`config.mk`:
```
export PLATFORM = asap7
export DESIGN_NAME = xosera_bus_bridge
export DESIGN_NICKNAME = d
export VERILOG_FILES = /design/src/rtl/xosera_pkg.sv /design/src/rtl/xosera_sync.sv /design/src/rtl/xosera_bus_bridge.sv
export SDC_FILE = /design/constraint.sdc
export NUM_CORES = 1
export LEC_CHECK = 0
export ABC_AREA = 1
export BUFFER_PORTS_ARGS = -buffer_cell BUFx2_ASAP7_75t_R
export CAP_MARGIN = 20
export CORE_UTILIZATION = 30
export CORNER = BC
export CTS_BUF_LIST = BUFx4_ASAP7_75t_R BUFx8_ASAP7_75t_R
export CTS_CLUSTER_DIAMETER = 20
export DETAILED_ROUTE_END_ITERATION = 7
export SETUP_SLACK_MARGIN = 40.0
export SYNTH_ARGS = -nofsm -noshare
export SYNTH_HDL_FRONTEND = slang
export SYNTH_SLANG_ARGS = --single-unit
```
`constraint.sdc`:
```
# times in ps, capacitances in fF
create_clock -name clk -period 151 [get_ports clk]
set_input_delay 30.2 -clock clk [delete_from_list [all_inputs] [get_ports clk]]
set_output_delay 30.2 -clock clk [all_outputs]
set_load 5 [all_outputs]
```
`src/rtl/xosera_pkg.sv`:
```
// rtl/xosera_pkg.sv - shared constants and types for the Xosera host bus bridge
//
// Purpose: host bus pin polarities, bridge parameter defaults and the bridge
//          FSM state type, shared by the bridge and its synchronizer.
// Ports:   none (package).

package xosera_pkg;

  // Host bus pin polarities
  localparam logic CS_ENABLED  = 1'b0;   // chip select asserted level
  localparam logic CS_DISABLED = 1'b1;
  localparam logic RnW_READ    = 1'b1;   // rd_nwr level for a read
  localparam logic RnW_WRITE   = 1'b0;

  // Bridge parameter defaults
  localparam int SYNC_STAGES_DEFAULT = 2;
  localparam int DTACK_DELAY_DEFAULT = 1;

  // Bridge FSM states
  typedef enum logic [2:0] {
    BR_IDLE    = 3'd0,
    BR_SETTLE  = 3'd1,
    BR_STROBE  = 3'd2,
    BR_DELAY   = 3'd3,
    BR_ACK     = 3'd4,
    BR_RELEASE = 3'd5
  } bridge_state_t;

endpackage

```
`src/rtl/xosera_sync.sv`:
```
// rtl/xosera_sync.sv - N-stage single-bit synchronizer with reset value
//
// Purpose: brings an asynchronous host pin into the clk domain.
// Ports:
//   clk      in  clock
//   reset_i  in  synchronous active-high reset; loads RESET_VAL into every stage
//   d        in  asynchronous input
//   q        out synchronized output (last stage)

module xosera_sync #(
  parameter int   N         = 2,
  parameter logic RESET_VAL = 1'b1
) (
  input  logic clk,
  input  logic reset_i,
  input  logic d,
  output logic q
);

  logic [N-1:0] sr;

  always_ff @(posedge clk) begin
    if (reset_i) begin
      sr <= {N{RESET_VAL}};
    end else begin
      sr <= {sr[N-2:0], d};
    end
  end

  assign q = sr[N-1];

endmodule

```
`src/rtl/xosera_bus_bridge.sv`:
```
// rtl/xosera_bus_bridge.sv - asynchronous host bus to core register bridge
//
// Purpose: synchronizes host chip select and read/write, latches the access
//          fields, issues a single-cycle read or write strobe to the core,
//          captures read data and drives a delayed transfer acknowledge.
// Ports:
//   clk             in  sole clock
//   reset_i         in  synchronous active-high reset
//   bus_cs_n_i      in  async chip select, active low
//   bus_rd_nwr_i    in  async read/not-write
//   bus_reg_num_i   in  register number
//   bus_bytesel_i   in  byte select (odd byte = 1), unused on a 16-bit bus
//   bus_data_i      in  host write data
//   bus_data_o      out registered host read data
//   bus_out_ena_o   out host data tri-state enable (combinational)
//   bus_dtack_o     out transfer acknowledge, active high
//   reg_data_i      in  core read data, valid the cycle after read_strobe_o
//   write_strobe_o  out single-cycle write strobe
//   read_strobe_o   out single-cycle read strobe
//   reg_num_o       out latched register number
//   bytesel_o       out latched byte select
//   bytedata_o      out latched write data

module xosera_bus_bridge #(
  parameter int DATA_WIDTH  = 8,
  parameter int SYNC_STAGES = xosera_pkg::SYNC_STAGES_DEFAULT,
  parameter int DTACK_DELAY = xosera_pkg::DTACK_DELAY_DEFAULT
) (
  input  logic                  clk,
  input  logic                  reset_i,
  input  logic                  bus_cs_n_i,
  input  logic                  bus_rd_nwr_i,
  input  logic [3:0]            bus_reg_num_i,
  input  logic                  bus_bytesel_i,
  input  logic [DATA_WIDTH-1:0] bus_data_i,
  output logic [DATA_WIDTH-1:0] bus_data_o,
  output logic                  bus_out_ena_o,
  output logic                  bus_dtack_o,
  input  logic [DATA_WIDTH-1:0] reg_data_i,
  output logic                  write_strobe_o,
  output logic                  read_strobe_o,
  output logic [3:0]            reg_num_o,
  output logic                  bytesel_o,
  output logic [DATA_WIDTH-1:0] bytedata_o
);

  import xosera_pkg::*;

  logic          cs_n_sync;
  logic          rd_nwr_sync;
  logic          cs_active;
  bridge_state_t state;
  bridge_state_t state_next;
  logic [2:0]    dly_cnt;
  logic [1:0]    fill_cnt;
  logic          need_release;
  logic          rd_pending;
  logic          latch_fields;
  logic          wr_strobe_next;
  logic          rd_strobe_next;
  logic          dtack_next;

  xosera_sync #(
    .N         (SYNC_STAGES),
    .RESET_VAL (CS_DISABLED)
  ) u_cs_sync (
    .clk     (clk),
    .reset_i (reset_i),
    .d       (bus_cs_n_i),
    .q       (cs_n_sync)
  );

  xosera_sync #(
    .N         (SYNC_STAGES),
    .RESET_VAL (RnW_READ)
  ) u_rnw_sync (
    .clk     (clk),
    .reset_i (reset_i),
    .d       (bus_rd_nwr_i),
    .q       (rd_nwr_sync)
  );

  assign cs_active = (cs_n_sync == CS_ENABLED);

  // Drive the host data bus only for a read in progress; deliberately raw
  // pins so the bus turns around as soon as the host lets go.
  assign bus_out_ena_o = !reset_i && (bus_cs_n_i == CS_ENABLED) && (bus_rd_nwr_i == RnW_READ);

  // After reset the synchronizers hold their preset (deasserted) value for
  // SYNC_STAGES cycles, which says nothing about the pin. fill_cnt marks when
  // the synchronizer output reflects the pin again; need_release blocks a new
  // access until a genuine deassertion of chip select has been observed.
  always_ff @(posedge clk) begin
    if (reset_i) begin
      fill_cnt     <= 2'(SYNC_STAGES);
      need_release <= 1'b1;
    end else begin
      if (fill_cnt != 2'd0) begin
        fill_cnt <= fill_cnt - 2'd1;
      end
      if (fill_cnt == 2'd0 && !cs_active) begin
        need_release <= 1'b0;
      end
    end
  end

  always_comb begin
    state_next     = state;
    latch_fields   = 1'b0;
    wr_strobe_next = 1'b0;
    rd_strobe_next = 1'b0;
    dtack_next     = 1'b0;
    case (state)
      BR_IDLE: begin
        if (cs_active && !need_release) begin
          state_next = BR_SETTLE;
        end
      end
      BR_SETTLE: begin
        if (cs_active) begin
          state_next     = BR_STROBE;
          latch_fields   = 1'b1;
          wr_strobe_next = (rd_nwr_sync != RnW_READ);
          rd_strobe_next = (rd_nwr_sync == RnW_READ);
        end else begin
          state_next = BR_IDLE;
        end
      end
      BR_STROBE: begin
        if (DTACK_DELAY == 0) begin
          state_next = BR_ACK;
          dtack_next = 1'b1;
        end else begin
          state_next = BR_DELAY;
        end
      end
      BR_DELAY: begin
        if (!cs_active) begin
          state_next = BR_RELEASE;
        end else if (dly_cnt == 3'd0) begin
          state_next = BR_ACK;
          dtack_next = 1'b1;
        end
      end
      BR_ACK: begin
        if (cs_active) begin
          dtack_next = 1'b1;
        end else begin
          state_next = BR_IDLE;
        end
      end
      BR_RELEASE: begin
        if (!cs_active) begin
          state_next = BR_IDLE;
        end
      end
      default: begin
        state_next = BR_IDLE;
      end
    endcase
  end

  always_ff @(posedge clk) begin
    if (reset_i) begin
      state          <= BR_IDLE;
      dly_cnt        <= 3'd0;
      write_strobe_o <= 1'b0;
      read_strobe_o  <= 1'b0;
      bus_dtack_o    <= 1'b0;
      rd_pending     <= 1'b0;
      reg_num_o      <= 4'd0;
      bytesel_o      <= 1'b0;
      bytedata_o     <= '0;
      bus_data_o     <= '0;
    end else begin
      state          <= state_next;
      write_strobe_o <= wr_strobe_next;
      read_strobe_o  <= rd_strobe_next;
      bus_dtack_o    <= dtack_next;
      // Core read data arrives the cycle after the read strobe.
      rd_pending     <= read_strobe_o;

      if (state == BR_STROBE) begin
        dly_cnt <= 3'(DTACK_DELAY - 1);
      end else if (state == BR_DELAY && dly_cnt != 3'd0) begin
        dly_cnt <= dly_cnt - 3'd1;
      end

      if (latch_fields) begin
        reg_num_o  <= bus_reg_num_i;
        bytesel_o  <= (DATA_WIDTH == 16) ? 1'b0 : bus_bytesel_i;
        bytedata_o <= bus_data_i;
      end

      if (rd_pending) begin
        bus_data_o <= reg_data_i;
      end
    end
  end

endmodule
```
======== Word level (Yosys, flattened, before mapping) ========
Index checks and enable logic that the tools add are counted.
word-level totals
  bits in registers ....................... 38
  output and inout port bits .............. 25
  logic and storage cells ................. 55
cells by class
  $add $sub $neg .......................... 2
  equality and inequality tests ........... 8
  multiplexer cells ....................... 11
  bitwise gates (word level) .............. 4
  reduce and logical (&&, ||, !) cells .... 16
operators by type and width
  kind                                               number
  case mux 3 bit (5 select lines)                    1
  two-way mux 3 bit                                  4
  == test 3 x 2 -> 1 bit (second input constant)     2
  == test 3 bit (second input constant)              2
  zero test 3 bit                                    2
  logical AND 1 bit                                  5
  two-way mux 1 bit                                  4
  NOT 1 bit                                          4
  OR reduction 2 bit                                 2
  == test 3 x 1 -> 1 bit (second input constant)     1
  != test 3 x 2 -> 1 bit (second input constant)     1
  AND reduction 3 bit                                1
  nonzero test 3 bit                                 1
  OR reduction 3 bit                                 1
  subtractor 3 x 1 -> 3 bit (second input constant)  1
  zero test 1 bit                                    2
  zero test 2 bit                                    1
  two-way mux 2 bit                                  1
  != test 2 x 1 -> 1 bit (second input constant)     1
  != test 2 bit (second input constant)              1
  case mux 1 bit (2 select lines)                    1
  nonzero test 2 bit                                 1
  subtractor 2 x 1 -> 2 bit (second input constant)  1

======== Depth between registers and ports, before layout ========
Gate-level depths: netlist (run 1).
  depth after elaboration ................. 4
  mapped depth ............................ 7
  mapped depth without buffers ............ 7

======== Hierarchy ========
Synthesis (run 1) repeated with hierarchy kept, for this count alone.
second synthesis, totals
  cells, all modules ...................... 178
  area, all modules ....................... 23.313 um2
modules (own cells, without submodules)
  module             instances  cells each  area an instance (um2)  sequential area each (um2)
  xosera_bus_bridge  1          164         21.506                  9.914
  xosera_sync        2          7           0.904                   0.583

======== Least setup slack after synthesis (run 1) ========
No wires, ideal clock.
  kind .................................... flip-flop to flip-flop
  start point ............................. register state[0]
  end point ............................... register bytedata_o[3]
  setup time .............................. 15.1 ps
  arrival ................................. 151.3 ps
  path slack .............................. -15.4 ps
  stages on the path, launching flop included .. 8
  path buffers ............................ 1
  cell sequence ........................... DFFHQNx1 -> INVx5 -> NAND2x2 -> NOR2x2 -> INVx4 -> BUFx6f -> OA21x2 -> OA21x2
on the way
  cells in the longest elaborated chain, start to end .. 2
ends and longest elaborated chain
  element                   RTL line                  text
  start: declaration        xosera_bus_bridge.sv:52   bridge_state_t state;
  start signal: assignment  xosera_bus_bridge.sv:176  state <= state_next;
  == test 3 x 1 -> 1 bit    xosera_bus_bridge.sv:113  case (state)
  two-way mux 1 bit         xosera_bus_bridge.sv:113
  end signal: assignment    xosera_bus_bridge.sv:192  bytedata_o <= bus_data_i;
  end: declaration          xosera_bus_bridge.sv:44   output logic [DATA_WIDTH-1:0] bytedata_o
No other way between the ends.
A chain may end at the register's enable or synchronous reset.

======== Worst setup path after layout (run 1) ========
  start point ............................. register state[2]
  end point ............................... register bytedata_o[7]
The elaborated chain is that of the path after synthesis.

==> results.yml, run 1 <==
run_status:
  status: "completed"
cells_and_area:
  fin_area_sq_um: 32.2
  drive_gt1_frac: 0.558
  fin_util: 0.429
  diodes: 0
  nNetsFinal: 275
  nFillCells: 387
  syn2layout_area_growth_pct: 40.6
critical_path:
  cp_max_fo: 16
  worstPathArrival_ps: 184
  cp-start-kind: "flip-flop"
  criticalPathCategory: "flip-flop to flip-flop"
  cp_slowest_cell: "DFFHQNx2"
  worst-path-buf-inv: 1
  path_cells: "NAND2x2 > NOR2x2 > BUFx3 > OA21x2"
  endpoint_kind: "flip-flop"
  cp.required_ps: 191
  cp_top_family: "flip-flops"
  slowest_delay_ps: 58
global_routing:
  grt_max_degree: 17
  grt_first_pass_wirelength_microns: 669
  overflow: 0
  grt_pass1_vias: 1568
  grtUsageTotal: 0.0456
cts:
  cts_tree: "built"
  cts_sinks: 38
  clk-insertion-delay-late_ps: 41
  root_buffer: "BUFx4"
  numCtsBuffers: 5
  cts-htree-levels: 2
  clkTransAtPathRegs_ps: 18
  clock_path_buffers: 2
yosys:
  yosys_warnings: 1
  synth_top_area_frac: 0.484
  yosysTopAreaCell: "DFFHQNx1"
  synthesis.nets: 197
  syn_area_sq_um: 22.9
  synth-seq-cells: 38
  syn_avg_cell_area_sq_um: 0.133
  post_synth_inst_count: 172
  synth_area_leaders: "DFFHQNx1 (48%), OA21x2 (12%), INVx1 (6.7%)"
  ys_seq_area_frac: 0.484
  synth.distinct_cells: 26
floorplanning:
  core_sq_um: 75.1
  placementRows: 32
  io_pins: 50
  die_h_microns: 10.7
  dieArea_sq_um: 115
  die_x_microns: 10.7
  initial_core_util: 0.305
sta:
  worst-slew-pin-transition_ps: 36.6
  fin_skew_ps: 2.33
  layout_min_cycle_time_ps: 144
  slew_viol_final: 0
  max_slew_margin: 0.886
  setup_violations: 0
  rsz0062_at_grt: "yes"
  final_hold_viol_count: 0
  fin_crit_sh: 0.954
  max_freq_mhz: 6940
  finalSetupTns_ps: 0
route:
  first_iter_violations: 38
  wl_m3_microns: 177
  drc_errors: 0
  routed_wl_microns: 403
  drt.antenna.violating_nets: 0
  m2_length_microns: 167
  drt-wirelength-per-cell_microns: 1.28
  drtPass1Iterations: 2
  vias: 1599
  wl_m4_microns: 33
  drt-vias-per-instance: 5.08
place:
  place_area_sq_um: 28.9
  dp_hpwl_microns: 298
  port_buffers: 49
  routabilityCongestion: 0.492
power:
  vdd_ir_drop_max_uv: 6130
  power.leakage_nw: 22.5
  power_density_nw_per_um2: 28200
run:
  drv_cap: 0
min_path:
  hp-class: "input port to flip-flop"
-- power by group --
group | internal [mW] | leakage (nW) | total, mW | switching, mW
logic | 0.110 | 15.7 | 0.251 | 0.141
clock network | 0.0872 | 0.495 | 0.216 | 0.128
registers | 0.417 | 6.22 | 0.442 | 0.0248
total | 0.615 | 22.5 | 0.909 | 0.294
-- per-layer routing --
metal / global-route usage / share of wire / vias up
M7: 0 / 0 / -
M6: 0 / 0 / 0
M5: 0.0261 / 0.060 / 0
M4: 0.0201 / 0.082 / 33
M3: 0.0793 / 0.44 / 68
M2: 0.101 / 0.41 / 804
M1: - / - / 694
-- logic make-up after synthesis --
logic type      Yosys count  synth area share
compound gates           50             0.240
buf+inv                  46             0.110
flops                    38             0.484
simple gates             37             0.159
xor+xnor                  1           0.00701
-- timing repair --
item	4_1_cts	5_1_grt
resized for setup	36	4
endpoints found under the hold margin	0	1
gates cloned	0	1
setup buffers	11	5
setup endpoints to repair	47	47
pin swaps	2	2
hold buffers	0	1
-- registers in the layout, summed over array words and instances (netlist names) --
signal / count
bus_data_o: 8
bytedata_o: 8
reg_num_o: 4
dly_cnt: 3
state: 3
fill_cnt: 2
u_cs_sync.sr: 2
u_rnw_sync.sr: 2
bus_dtack_o: 1
bytesel_o: 1
need_release: 1
rd_pending: 1
read_strobe_o: 1
write_strobe_o: 1
-- path summary, 6_finish.rpt --
| kind | startpoint | end | slack (ps) | cells after the start |
|---|---|---|---|---|
| setup / recovery | state[2] | bytedata_o[7] | 7 | 4 |
| hold / removal | bus_cs_n_i | u_cs_sync.sr[0] | 2 | 2 |
| hold reg to reg | u_rnw_sync.sr[0] | u_rnw_sync.sr[1] | 31 | 1 |
| setup reg to reg | state[2] | bytedata_o[7] | 7 | 4 |
-- synth_stat cells, drive strengths merged --
cell	n
AOI211	1
NOR3	1
BUF	8
OA211	10
AO21	1
NOR2	9
INV	38
AND3	5
OA21	26
OAI21	5
DFFHQN	38
OR3	1
AO22	1
NAND3	2
AOI21	6
OR2	1
XNOR2	1
NAND2	18
-- stage by stage --
stage	setup WS [ps]	power (mW)	cells	hold WS [ps]
final	6.88	0.909	315	2.23
after global routing	1.27	0.938	315	0.522
after CTS	6.80	0.912	308	1.61
after detailed placement	2.18	0.683	289	30.7
after global placement	4.06	0.684	289	30.5
after floorplan	-8.61	0.637	172	30.4
-- final cells by class --
type / instances / area, sq um / area share
Clock buffer: 5 / 0.510 / 0.0159
Clock inverter: 3 / 0.190 / 0.00589
Inverter: 38 / 1.84 / 0.0571
Multi-Input combinational cell: 88 / 9.70 / 0.301
Sequential cell: 38 / 11.1 / 0.346
Tap cell: 64 / 1.87 / 0.0580
Timing Repair Buffer: 78 / 6.90 / 0.214
Timing Repair inverter: 1 / 0.0729 / 0.00226
-- cell usage in the layout (no fill, tap or decap) --
master / count
AND3x1: 5
AO21x1: 1
AO22x1: 1
AOI211x1: 1
AOI21x1: 6
BUFx12f: 1
BUFx2: 23
BUFx3: 50
BUFx4: 5
BUFx6f: 4
DFFHQNx1: 35
DFFHQNx2: 3
INVx1: 32
INVx2: 5
INVx3: 3
INVx4: 1
INVx5: 1
NAND2x1: 16
NAND2x2: 2
NAND3x1: 1
NAND3x2: 1
NOR2x1: 7
NOR2x2: 2
NOR3x2: 1
OA211x2: 10
OA21x2: 26
OAI21x1: 5
OR2x6: 1
OR3x1: 1
XNOR2x2: 1
No activity file was read; power rests on OpenSTA's default activity.
==> run 2: changes to the inputs <==
--- a/config.mk
+++ b/config.mk
@@ -8,7 +8,7 @@
 export ABC_AREA = 1
 export BUFFER_PORTS_ARGS = -buffer_cell BUFx2_ASAP7_75t_R
 export CAP_MARGIN = 20
-export CORE_UTILIZATION = 30
+export CORE_UTILIZATION = 35
 export CORNER = BC
 export CTS_BUF_LIST = BUFx4_ASAP7_75t_R BUFx8_ASAP7_75t_R
 export CTS_CLUSTER_DIAMETER = 20
==> run 2 against run 1 <==
Die area down 12%. Sequential power about the same. Flip-flop and latch count unchanged. Cell area up 1.7%. Sequential share of layout area down 0.57 points. Clock skew down 0.20 ps. Total power up 2.5%. Non-clock buffer count up 7. Critical path type unchanged. Worst setup slack better by 0.80 ps. Register-to-register slack about the same. Core utilization up 9.1 points. Cell count down 0.32%.
==> results.yml, run 2 (same netlist as run 1, synthesis figures left out) <==
run_status:
  status: "completed"
floorplanning:
  dieArea_sq_um: 102
  initial_core_util: 0.363
  placementRows: 29
  die_x_microns: 10.1
  core_sq_um: 63.0
  io_pins: 50
  die_h_microns: 10.1
power:
  p_total_mw: 0.932
  power.leakage_nw: 23.3
  power_density_nw_per_um2: 28500
  vdd_ir_drop_max_uv: 7100
critical_path:
  reg2reg_slack_ps: 8
  endpoint_kind: "flip-flop"
  worst_r2r_path_depth: 5
  r2r_end: "bytedata_o[2]"
  crit_start: "state[2]"
  worstPathArrival_ps: 177
  cp.required_ps: 185
  cp_max_fo: 13
  criticalPathCategory: "flip-flop to flip-flop"
  cp-start-kind: "flip-flop"
  r2r-start: "state[2]"
place:
  dp_hpwl_microns: 305
  port_buffers: 49
  routabilityCongestion: 0.483
  place_ws_ps: 4.32
global_routing:
  overflow: 0
  grt_pass1_vias: 1623
  grtUsageTotal: 0.0555
  grt_first_pass_wirelength_microns: 714
  grt_max_degree: 17
cells_and_area:
  diodes: 0
  nFillCells: 334
  fin_util: 0.520
  mostFrequentLayoutCells: "BUFx3 (55), DFFHQNx1 (35), INVx1 (32)"
  syn2layout_area_growth_pct: 43.0
  reg_top3: "bus_data_o x8, bytedata_o x8, reg_num_o x4"
  final_common_cell: "BUFx3"
  drive_gt1_frac: 0.570
  nNetsFinal: 281
cts:
  clk-insertion-delay-late_ps: 41
  clock_path_buffers: 2
  cts_sinks: 38
  cts_hold_buf: 0
  clkTransAtPathRegs_ps: 16
  root_buffer: "BUFx4"
  cts-htree-levels: 2
  numCtsBuffers: 5
  cts_tree: "built"
route:
  drtPass1Iterations: 2
  vias: 1629
  drt-wirelength-per-cell_microns: 1.32
  drt-vias-per-instance: 5.19
  first_iter_violations: 35
  drt.antenna.violating_nets: 0
  routed_wl_microns: 415
  drc_errors: 0
min_path:
  hp-start: "bus_rd_nwr_i"
  min_to: "u_rnw_sync.sr[0]"
  min_path_cells: 3
  hp-class: "input port to flip-flop"
sta:
  fin_crit_sh: 0.949
  worst-slew-pin-transition_ps: 35.7
  slew_viol_final: 0
  max_slew_margin: 0.888
  rsz0062_at_grt: "yes"
  setup_violations: 0
  hold_slack_ps: 2.98
  max_freq_mhz: 6980
  worst_slack_ps: 7.69
  final_hold_viol_count: 0
  fin_skew_ps: 2.13
  finalSetupTns_ps: 0
  layout_min_cycle_time_ps: 143
run:
  drv_cap: 0
-- run 2: cell types whose count changed in the layout (fill, tap and decap cells not counted) --
cell / before / now
BUFx6f: 4 / 7
NOR2x2: 2 / 3
BUFx3: 50 / 55
BUFx2: 23 / 22
NOR2x1: 7 / 6
INVx3: 3 / 1
-- run 2: per-layer routing --
| layer | routed length (microns) | up-vias | GRT usage |
|---|---|---|---|
| M7 | 0 | - | 0 |
| M2 | 181 | 814 | 0.131 |
| M4 | 43 | 26 | 0.0272 |
| M3 | 170 | 83 | 0.0966 |
| M1 | - | 706 | - |
| M5 | 20 | 0 | 0.0194 |
| M6 | 0 | 0 | 0 |
-- run 2: layout make-up --
class | instances | area, sq um | area share
inverter | 38 | 1.84 | 0.0561
multi-input combinational | 88 | 9.75 | 0.298
clock inverter | 2 | 0.117 | 0.00356
tap | 58 | 1.69 | 0.0517
clock buffer | 5 | 0.510 | 0.0156
sequential | 38 | 11.1 | 0.340
timing repair buffer | 85 | 7.70 | 0.235
-- run 2: timing repair --
| item | CTS | global route |
|---|---|---|
| cloned | 0 | 0 |
| resized for setup | 36 | 7 |
| pin swaps | 4 | 2 |
| setup buffers | 21 | 2 |
| endpoints found under the setup margin | 47 | 48 |
-- run 2: report_power, final --
group,switching (mW),internal [mW]
clock network,0.125,0.0840
logic,0.148,0.133
registers,0.0253,0.418
-- run 2: worst max-delay path: stages (launching register included) --
cell,delay [ps]
DFFHQNx2,57
NAND2x2,17
NOR2x2,14
INVx4,13
OA21x2,19
OA21x2,15
-- run 2: per-stage QoR --
stage	cell area (sq um)	std cells
CTS	32.3	312
global route	32.7	314
global placement	28.7	284
finish	32.7	314
detailed placement	28.7	284
floorplan	23.2	172
-- run 2: worst max path at each step --
stage	endpoint	slack, ps	cells after the start
6_report	bytedata_o[2]	8	5
5_1_grt	state[0]	3	6
4_1_cts	state[0]	10	6
3_5_place_dp	dly_cnt[1]	4	4
3_3_place_gp	dly_cnt[1]	5	4
2_1_floorplan	bytedata_o[3]	-9	7
==> run 3: changes to the inputs <==
--- a/config.mk
+++ b/config.mk
@@ -5,7 +5,6 @@
 export SDC_FILE = /design/constraint.sdc
 export NUM_CORES = 1
 export LEC_CHECK = 0
-export ABC_AREA = 1
 export BUFFER_PORTS_ARGS = -buffer_cell BUFx2_ASAP7_75t_R
 export CAP_MARGIN = 20
 export CORE_UTILIZATION = 35
==> constraint.sdc (replaced) <==
# times in ps, capacitances in fF
create_clock -name clk -period 151 [get_ports clk]
set_input_delay 22.65 -clock clk [delete_from_list [all_inputs] [get_ports clk]]
set_output_delay 22.65 -clock clk [all_outputs]
set_load 5 [all_outputs]
==> run 3 against run 2 <==
Sequential power down 8.4%. Cell area down 1.5%. Die area down 0.61%. Critical path depth down 1. Clock skew up 0.52 ps. Fmax down 5.1%. Core utilization down 0.42 points. Largest cell class unchanged. Largest power group unchanged.
==> results.yml, run 3 <==
yosys:
  syn_avg_cell_area_sq_um: 0.131
  synth_common_cells: "DFFHQNx1 (38), INVx1 (35), OA211x2 (23)"
  synth-seq-cells: 38
  synth.most_common_cell: "DFFHQNx1"
  synth_top_area_frac: 0.488
  ys_seq_area_frac: 0.488
  synth_ff_type: "DFFHQNx1"
  post_synth_inst_count: 173
  synth.distinct_cells: 24
  postSynth.asyncResetShare: 0
  synth_area_leaders: "DFFHQNx1 (49%), OA211x2 (12%), INVx1 (6.7%)"
  syn_area_sq_um: 22.7
  yosys_warnings: 1
  yosysTopAreaCell: "DFFHQNx1"
  synthesis.nets: 198
min_path:
  hp-class: "input port to flip-flop"
  min_path_cells: 3
sta:
  finalSetupTns_ps: 0
  max_freq_mhz: 6620
  setup_violations: 0
  fin_crit_sh: 1.00
  worst-slew-pin-transition_ps: 55.6
  final_hold_viol_count: 0
  slew_viol_final: 0
  max_slew_margin: 0.826
  rsz0062_at_grt: "yes"
  fin_skew_ps: 2.64
  layout_min_cycle_time_ps: 151
place:
  dp_hpwl_microns: 317
  routabilityCongestion: 0.494
  port_buffers: 49
  place_area_sq_um: 28.5
cells_and_area:
  drive_gt1_frac: 0.579
  diodes: 0
  final_common_cell: "BUFx3"
  nNetsFinal: 285
  reg_top3: "bus_data_o x8, bytedata_o x8, reg_num_o x4"
  mostFrequentLayoutCells: "BUFx3 (51), DFFHQNx1 (36), BUFx2 (35)"
  syn2layout_area_growth_pct: 42.0
  fin_area_sq_um: 32.3
global_routing:
  grt_pass1_vias: 1685
  grtUsageTotal: 0.0562
  grt_first_pass_wirelength_microns: 729
  overflow: 0
  grt_max_degree: 17
critical_path:
  cp_top_family: "simple AND/OR/NAND/NOR gates"
  worstPathArrival_ps: 192
  endpoint_kind: "flip-flop"
  criticalPathCategory: "flip-flop to flip-flop"
  cp_max_fo: 8
  cp.required_ps: 192
  worst_r2r_path_depth: 4
  worst-path-buf-inv: 1
  cp_slowest_cell: "DFFHQNx2"
  cp-start-kind: "flip-flop"
  crit_cells: 4
  reg2reg_slack_ps: 0.01
  slowest_delay_ps: 53
  path_cells: "INVx8 > OR3x2 > OR2x4 > OA211x2"
route:
  drt-wirelength-per-cell_microns: 1.34
  drtPass1Iterations: 2
  drc_errors: 0
  first_iter_violations: 10
  routed_wl_microns: 428
  drt.antenna.violating_nets: 0
  drt-vias-per-instance: 5.37
  vias: 1712
cts:
  root_buffer: "BUFx4"
  clk-insertion-delay-late_ps: 41
  clkTransAtPathRegs_ps: 17
  cts_tree: "built"
  numCtsBuffers: 5
  cts-htree-levels: 2
  cts_sinks: 38
  clock_path_buffers: 2
floorplanning:
  die_h_microns: 10.1
  dieArea_sq_um: 101
  core_sq_um: 62.6
  initial_core_util: 0.363
  die_x_microns: 10.1
  placementRows: 29
  io_pins: 50
power:
  power_density_nw_per_um2: 24400
  power.leakage_nw: 24.0
  vdd_ir_drop_max_uv: 4680
run_status:
  status: "completed"
run:
  drv_cap: 0
-- run 3: cell types whose count changed in the layout (fill, tap and decap cells not counted), moves of 12 or more --
cell | previous run | this run
OR2x2 | 0 | 12
OA21x2 | 26 | 2
BUFx2 | 22 | 35
OA211x2 | 10 | 23
-- run 3: power by group --
part / leakage (nW) / internal, mW / switching (mW)
Clock: 0.582 / 0.114 / 0.124
Sequential: 6.18 / 0.393 / 0.0133
Combinational: 17.2 / 0.0809 / 0.0604
-- run 3: logic make-up after synthesis --
family                 share of synthesized area
AND/OR/NAND/NOR                            0.221
AO/OA/AOI/OAI                              0.177
flip-flops                                 0.488
buffers and inverters                      0.114
-- run 3: worst min-delay path: stages --
cell and delay (ps):
BUFx3 13, BUFx2 15, AOI21x1 6
-- run 3: layout make-up --
class / count / area, sq um
Sequential cell: 38 / 11.1
Inverter: 36 / 1.76
Multi-Input combinational cell: 90 / 9.45
Timing Repair Buffer: 89 / 7.45
Clock buffer: 7 / 0.714
Tap cell: 58 / 1.69
Fill cell: 352 / 30.3
Clock inverter: 1 / 0.0729
-- run 3: routing by layer --
metal | vias up | track usage | routed length, microns
M1 | 731 | - | -
M2 | 869 | 0.122 | 175
M3 | 81 | 0.102 | 188
M4 | 31 | 0.0239 | 36
M5 | 0 | 0.0296 | 27
M6 | 0 | 0 | 0
M7 | - | 0 | 0
-- run 3: path summary, 6_finish.rpt --
check | start | to
hold reg to reg | u_cs_sync.sr[0] | u_cs_sync.sr[1]
hold / removal | reset_i | state[0]
setup / recovery | state[2] | bytedata_o[3]
setup reg to reg | state[2] | bytedata_o[3]
-- run 3: per-stage QoR --
step           utilization  hold slack (ps)  instances  setup slack [ps]  power, mW
2_1_floorplan            -             27.2        173             -8.22      0.496
3_3_place_gp         0.455             30.7        285             -8.11      0.539
3_5_place_dp         0.455             30.7        285             -9.91      0.539
5_1_grt              0.515             3.16        319             -2.76      0.808
6_report             0.515             2.47        319            0.0113      0.786
4_1_cts              0.506             2.76        315             0.333      0.791
-- run 3: repair_timing --
action / CTS / global route
endpoints found under the hold margin: 12 / 0
setup buffers: 9 / 4
cloned: 1 / 0
hold buffers: 12 / 0
pin swaps: 9 / 5
endpoints found under the setup margin: 48 / 47
gates resized for setup: 35 / 5
